<file path="src/rtl/alu_result_accumulator_pkg.sv">
// Shared definitions for the ALU result accumulator: FSM state encoding and
// the widths of the state register and the burst counter.
package alu_acc_pkg;

    localparam int STATE_W = 2;
    localparam int CNT_W   = 8;

    // Code 3 is unused; the FSM treats it as IDLE.
    typedef enum logic [STATE_W-1:0] {
        ST_IDLE = 2'd0,
        ST_ACC  = 2'd1,
        ST_DONE = 2'd2
    } state_t;

endpackage

</file>
<file path="src/rtl/alu_result_accumulator_if.sv">
// Input handshake between the sum/product selector and the accumulator.
// master drives start/data/valid, slave (the accumulator) returns ready.
interface alu_result_accumulator_if #(
    parameter int p_width = 1
);
    logic               i_w_start;
    logic [2*p_width:0] i_w_data;
    logic               i_w_valid;
    logic               o_w_ready;

    modport master (
        output i_w_start,
        output i_w_data,
        output i_w_valid,
        input  o_w_ready
    );

    modport slave (
        input  i_w_start,
        input  i_w_data,
        input  i_w_valid,
        output o_w_ready
    );
endinterface

</file>
<file path="src/rtl/alu_result_accumulator_burst_counter.sv">
// Counts accepted results within a burst. o_w_last flags that the next
// accept will be the p_count-th one, so the FSM can leave ACC on that accept.
module burst_counter
    import alu_acc_pkg::*;
#(
    parameter int p_count = 4
) (
    input  logic             i_w_clk,
    input  logic             i_w_rst_n,
    input  logic             i_w_clear,
    input  logic             i_w_enable,
    output logic [CNT_W-1:0] o_w_cnt,
    output logic             o_w_last
);

    localparam logic [CNT_W-1:0] LAST_CNT = CNT_W'(p_count - 1);

    // Accept counter: cleared at burst start, advanced once per accept.
    always_ff @(posedge i_w_clk or negedge i_w_rst_n) begin
        if (!i_w_rst_n) begin
            o_w_cnt <= '0;
        end else if (i_w_clear) begin
            o_w_cnt <= '0;
        end else if (i_w_enable) begin
            o_w_cnt <= o_w_cnt + 1'b1;
        end
    end

    assign o_w_last = (o_w_cnt == LAST_CNT);

endmodule

</file>
<file path="src/rtl/alu_result_accumulator.sv">
// Accumulates a burst of p_count selector results into a running sum and
// pulses o_w_done once the burst completes; the final sum is held in IDLE.
// Build option: define ACC_SATURATE_EN to clamp the sum at all ones instead
// of wrapping modulo 2^p_acc_width.
//
// state   | meaning
// --------+-----------------------------------------------
// IDLE    | waiting for i_w_start, holding last final sum
// ACC     | accepting results, ready/busy high
// DONE    | one-cycle completion pulse, then back to IDLE
module alu_result_accumulator
    import alu_acc_pkg::*;
#(
    parameter int p_width     = 1,
    parameter int p_count     = 4,
    parameter int p_acc_width = 8
) (
    input  logic                    i_w_clk,
    input  logic                    i_w_rst_n,
    alu_result_accumulator_if.slave bus,
    output logic [p_acc_width-1:0]  o_w_acc,
    output logic [CNT_W-1:0]        o_w_cnt,
    output logic                    o_w_busy,
    output logic                    o_w_done
);

    localparam int EXT_W = p_acc_width + 1;

    state_t           state;
    logic             accept;
    logic             start_burst;
    logic             last;
    logic [EXT_W-1:0] sum_ext;
    logic [p_acc_width-1:0] acc_next;

    assign accept      = bus.i_w_valid && (state == ST_ACC);
    assign start_burst = bus.i_w_start && (state == ST_IDLE);

    assign bus.o_w_ready = (state == ST_ACC);
    assign o_w_busy      = (state == ST_ACC);
    assign o_w_done      = (state == ST_DONE);

    // One extra bit keeps the carry-out visible for the saturating build.
    assign sum_ext = {1'b0, o_w_acc} + EXT_W'(bus.i_w_data);

`ifdef ACC_SATURATE_EN
    // Once clamped at all ones, any further nonzero add carries again, so
    // the sum stays saturated for the rest of the burst without a flag.
    assign acc_next = sum_ext[p_acc_width] ? {p_acc_width{1'b1}}
                                           : sum_ext[p_acc_width-1:0];
`else
    assign acc_next = sum_ext[p_acc_width-1:0];
`endif

    burst_counter #(
        .p_count (p_count)
    ) u_burst_counter (
        .i_w_clk    (i_w_clk),
        .i_w_rst_n  (i_w_rst_n),
        .i_w_clear  (start_burst),
        .i_w_enable (accept),
        .o_w_cnt    (o_w_cnt),
        .o_w_last   (last)
    );

    // Burst sequencing and accumulator register; data only sampled on accept.
    always_ff @(posedge i_w_clk or negedge i_w_rst_n) begin
        if (!i_w_rst_n) begin
            state   <= ST_IDLE;
            o_w_acc <= '0;
        end else begin
            case (state)
                ST_IDLE: begin
                    if (bus.i_w_start) begin
                        state   <= ST_ACC;
                        o_w_acc <= '0;
                    end
                end
                ST_ACC: begin
                    if (accept) begin
                        o_w_acc <= acc_next;
                        if (last) begin
                            state <= ST_DONE;
                        end
                    end
                end
                ST_DONE: begin
                    state <= ST_IDLE;
                end
                default: begin
                    state <= ST_IDLE;
                end
            endcase
        end
    end

endmodule
</file>
<file path="src/flat_wrapper.sv">
// flat-port wrapper written by rule: the top's interface ports become plain ports
module alu_result_accumulator_flat import alu_acc_pkg::*;
#(
    parameter int p_width     = 1,
    parameter int p_count     = 4,
    parameter int p_acc_width = 8
)
  (i_w_clk, i_w_rst_n, o_w_acc, o_w_cnt, o_w_busy, o_w_done, bus_i_w_start, bus_i_w_data, bus_i_w_valid, bus_o_w_ready);
  alu_result_accumulator_if #(.p_width(p_width)) bus_i ();
  input  logic i_w_clk;
  input  logic i_w_rst_n;
  output logic [p_acc_width-1:0] o_w_acc;
  output logic [CNT_W-1:0] o_w_cnt;
  output logic o_w_busy;
  output logic o_w_done;
  input wire logic [$bits(bus_i.i_w_start)-1:0] bus_i_w_start;
  input wire logic [$bits(bus_i.i_w_data)-1:0] bus_i_w_data;
  input wire logic [$bits(bus_i.i_w_valid)-1:0] bus_i_w_valid;
  output wire logic [$bits(bus_i.o_w_ready)-1:0] bus_o_w_ready;
  assign bus_i.i_w_start = bus_i_w_start;
  assign bus_i.i_w_data = bus_i_w_data;
  assign bus_i.i_w_valid = bus_i_w_valid;
  assign bus_o_w_ready = bus_i.o_w_ready;
  alu_result_accumulator #(.p_width(p_width), .p_count(p_count), .p_acc_width(p_acc_width)) u_core (.i_w_clk(i_w_clk), .i_w_rst_n(i_w_rst_n), .bus(bus_i), .o_w_acc(o_w_acc), .o_w_cnt(o_w_cnt), .o_w_busy(o_w_busy), .o_w_done(o_w_done));
endmodule
</file>
<file path="config.mk">
export PLATFORM = asap7
export DESIGN_NAME = alu_result_accumulator_flat
export DESIGN_NICKNAME = d
export VERILOG_FILES = /design/src/rtl/alu_result_accumulator_pkg.sv /design/src/rtl/alu_result_accumulator_if.sv /design/src/rtl/alu_result_accumulator_burst_counter.sv /design/src/rtl/alu_result_accumulator.sv /design/src/flat_wrapper.sv
export SDC_FILE = /design/constraint.sdc
export NUM_CORES = 1
export LEC_CHECK = 0
export BUFFER_PORTS_ARGS = -buffer_cell BUFx4_ASAP7_75t_R
export CAP_MARGIN = 0
export CORE_MARGIN = 1
export CORE_UTILIZATION = 50
export CORNER = TC
export CTS_BUF_LIST = BUFx4_ASAP7_75t_R BUFx8_ASAP7_75t_R
export DETAILED_ROUTE_END_ITERATION = 12
export PLACE_DENSITY = 0.71
export SKIP_CTS_REPAIR_TIMING = 1
export SLEW_MARGIN = 30
export SYNTH_ARGS = -nofsm -noshare
export SYNTH_HDL_FRONTEND = slang
export SYNTH_SLANG_ARGS = --single-unit
</file>
<file path="constraint.sdc">
# times in ps, capacitances in fF
create_clock -name i_w_clk -period 300 [get_ports i_w_clk]
set_input_delay 15 -clock i_w_clk [delete_from_list [all_inputs] [get_ports i_w_clk]]
set_output_delay 15 -clock i_w_clk [all_outputs]
set_load 5 [all_outputs]
</file>
==> impl_results.md <==
- Result of the run: finished, final reports clean
- Post-route DRC violation count: 0
- Total standard cell area after synthesis: 15.9 sq um
- Die W: 7.64 um
- Power share of the sequential group: 30.8%
- Unrepaired setup endpoints after global routing: no
- Clock-pin slew on the worst setup and hold paths: 21 ps
- Overall routed net length: 307 um
- Number of buffers and inverters on the critical path: 1
- Starting Density: 52.5%
- Via count of the first global-routing pass: 1203
- Clock network latency to the later pin of the worst-skew pair: 51 ps
- Nets: 173
- Setup TNS: 0 ps
- Overall power of the completed layout: 0.000428 W
- Utilization after layout: 68.3%
- TritonCTS clock tree: built
- Final-report max-slew violation count: 0
- Pwr Density: 20600 mW/mm^2
- Transition at the pin with the smallest max-transition slack: 80.8 ps
- R2R Path Start: u_core.o_w_acc[0]$_DFFE_PN0P_
- TritonRoute pass-1 iters: 2
- Area of the die: 58.4 sq um
- # H-tree levels: 1
- Most used cell, CP: AND2x2_ASAP7_75t_R
- Detailed Route Iter0 Violations: 25
- Largest net degree at the start of global routing: 19
- Switching power share of the total: 43.8%
- Critical Path Fanout Max: 3
- Worst Setup End Kind: register
- FF-to-FF End: u_core.o_w_acc[6]$_DFFE_PN0P_
- Switching power: 0.000187 W
- Most used cells in the layout excluding fill and tap cells: BUFx4_ASAP7_75t_R (28), INVx1_ASAP7_75t_R (23), DFFASRHQNx1_ASAP7_75t_R (18), TIEHIx1_ASAP7_75t_R (18), OR3x1_ASAP7_75t_R (14)
- Part of the power in combinational logic: 57.2%
- Maximum VDD drop: 11.2 mV
- Critical Setup Path Class: reg2reg
- I/O Pins: 26
- Synth unique cells: 31
- Clk Tree Root Cell: BUFx4_ASAP7_75t_R
- Post-layout min period: 271 ps
- Yosys warns: 1
- Port Buf Inserts: 25
- Critical path required time: 337 ps
- Top Family by Delay on Critical Path: simple AND/OR/NAND/NOR gates
- Total track usage: 6.85%
- Critical path's slowest cell: DFFASRHQNx1_ASAP7_75t_R
- Slew Limit Headroom: 74.8%
- Cell count after synthesis: 119
- RD Place Congestion: 0.515
- First-pass GRT wire length: 511 um
- Core region area: 30.3 sq um
- R2R Setup Slk: 29 ps
- Total count of hold-check failures in the final report: 0
- Static leakage: 15.4 nW
- Leading cell type in the layout, fill and taps excluded: BUFx4_ASAP7_75t_R
- Total number of vias: 1224
- CTS max path bufs: 2
- Final instance area: 20.7 sq um
- Placed standard-cell area: 20.1 sq um
- Overflow after GRT: 0
- Max stage delay on crit path: 67 ps
- Worst min path class: in2async
- Final setup violation count: 0
- Row count: 20
- Wire per inst: 1.50 um
- Pint: 0.000240 W
- Antenna Diode Count: 0
- Share of total power in the clock network: 12.0%
- Setup clock skew after layout: 2.76 ps
- Max-cap violation count: 0
- Critical path startpoint category: register
- Layout cell share with drive strength beyond 1: 34.8%
- List of cells traversed by the critical path: INVx1 > AND2x2 > FAx1 > MAJx2 > OR3x1 > XNOR2x2 > AND2x2
- TritonCTS sink count: 18
- Portion of the post-synthesis area used by sequential elements: 42.9%
- Max Clock Freq: 3690 MHz
- Y dimension of the die: 7.64 um
- Number of register bits inferred by synthesis: 18
- Worst-case reg-to-reg path depth: 7
- Routed Antenna Nets: 0
- TritonCTS buffer count: 3
- Detailed-route vias per instance: 6.00
- Area Growth Syn to Fin: 30.1%
- Syn avg cell area: 0.134 sq um
- Critical Path AT: 308 ps
- Post-DP HPWL: 244 um
- Post-route clock period utilization: 90.4%
==> synth_stat cells <==
library cell / number / area share, %
XNOR2x2_ASAP7_75t_R: 1 / 1.0
OR3x1_ASAP7_75t_R: 14 / 7.7
NOR2x1_ASAP7_75t_R: 1 / 0.55
BUFx6f_ASAP7_75t_R: 1 / 0.92
OA21x2_ASAP7_75t_R: 2 / 1.3
XOR2x2_ASAP7_75t_R: 1 / 1.0
OR4x1_ASAP7_75t_R: 4 / 2.6
AND2x4_ASAP7_75t_R: 1 / 0.92
NAND2x1_ASAP7_75t_R: 6 / 3.3
AND3x1_ASAP7_75t_R: 5 / 2.7
OA211x2_ASAP7_75t_R: 3 / 2.2
INVx1_ASAP7_75t_R: 23 / 6.3
OAI21x1_ASAP7_75t_R: 7 / 5.1
XNOR2x1_ASAP7_75t_R: 1 / 1.1
OA222x2_ASAP7_75t_R: 1 / 1.1
AND3x2_ASAP7_75t_R: 3 / 1.9
BUFx3_ASAP7_75t_R: 3 / 1.6
AND2x2_ASAP7_75t_R: 5 / 2.7
FAx1_ASAP7_75t_R: 1 / 1.3
AND5x1_ASAP7_75t_R: 1 / 0.73
INVx3_ASAP7_75t_R: 1 / 0.46
AND4x1_ASAP7_75t_R: 3 / 1.9
TIEHIx1_ASAP7_75t_R: 1 / 0.27
AOI21x1_ASAP7_75t_R: 1 / 0.73
AND5x2_ASAP7_75t_R: 1 / 1.8
DFFASRHQNx1_ASAP7_75t_R: 18 / 43
AO21x1_ASAP7_75t_R: 4 / 2.2
MAJx2_ASAP7_75t_R: 1 / 0.82
OR4x2_ASAP7_75t_R: 1 / 0.73
OR2x2_ASAP7_75t_R: 2 / 1.1
BUFx2_ASAP7_75t_R: 2 / 0.92
==> worst register-to-register path: cells and delay by family (launching register included) <==
family,cells,stage delay [ps]
adders and majority gates,2,65
and+or+nand+nor,3,74
DFF,1,67
buffers and inverters,1,21
xor gates and xnor gates,1,30
==> registers in the layout, summed over array words and instances, names as in the netlist <==
register	flops
u_core.o_w_acc	8
u_core.u_burst_counter.o_w_cnt	8
u_core.state	2
==> how the worst max path moves through the flow <==
stage               cells after the start                            end                          start
floorplan                               7  u_core.o_w_acc[6]$_DFFE_PN0P_  u_core.o_w_acc[0]$_DFFE_PN0P_
global placement                        7  u_core.o_w_acc[6]$_DFFE_PN0P_  u_core.o_w_acc[0]$_DFFE_PN0P_
detailed placement                      7  u_core.o_w_acc[6]$_DFFE_PN0P_  u_core.o_w_acc[0]$_DFFE_PN0P_
CTS                                     7  u_core.o_w_acc[6]$_DFFE_PN0P_  u_core.o_w_acc[0]$_DFFE_PN0P_
global route                            7  u_core.o_w_acc[6]$_DFFE_PN0P_  u_core.o_w_acc[0]$_DFFE_PN0P_
finish                                  7  u_core.o_w_acc[6]$_DFFE_PN0P_  u_core.o_w_acc[0]$_DFFE_PN0P_
==> routing by layer <==
metal / part of all wire, % / up-vias / wire length (um) / track usage, %
M1: - / 462 / - / -
M2: 34 / 672 / 105 / 14.2
M3: 52 / 69 / 159 / 14.5
M4: 7.5 / 21 / 23 / 2.05
M5: 5.9 / 0 / 18 / 2.67
M6: 0 / 0 / 0 / 0
M7: 0 / - / 0 / 0
==> cell families (layout without fill, tap and decap cells) <==
kind of cell | after synthesis | in the layout | share of synthesized area [%]
AND/OR/NAND/NOR | 47 | 47 | 28.8
buffers and inverters | 30 | 58 | 10.3
AO/OA/AOI/OAI | 18 | 18 | 12.6
flip-flops | 18 | 18 | 42.9
XOR/XNOR | 3 | 3 | 3.11
adder cells (fa/ha/maj) | 2 | 2 | 2.11
other | 1 | 18 | 0.275
==> final cells by class <==
type | count | area [sq um]
inverters | 24 | 1.08
repair buffers | 30 | 2.96
clock buffers | 4 | 0.481
multi-input cells | 70 | 7.42
fillers | 181 | 9.61
tie cells | 18 | 0.787
flip-flops and latches | 18 | 6.82
well taps | 40 | 1.17
==> stage by stage <==
stage               instances  worst slack [ps]  hold slack, ps
finish                    204              28.8            4.88
global route              204              22.4            8.50
CTS                       202              30.1           -35.3
detailed placement        198              33.2            24.1
global placement          198              39.7            23.8
floorplan                 136              16.8           -6.16
==> power groups by stage <==
stage | Combinational, W | Clock (W) | Sequential [W]
after CTS | 0.000245 | 0.0000518 | 0.000132
after global placement | 0.000243 | 0 | 0.000133
final | 0.000245 | 0.0000515 | 0.000132
after global routing | 0.000254 | 0.0000543 | 0.000135
after floorplan | 0.000190 | 0 | 0.000128
after detailed placement | 0.000245 | 0 | 0.000134
No activity file was read; power rests on OpenSTA's default activity.
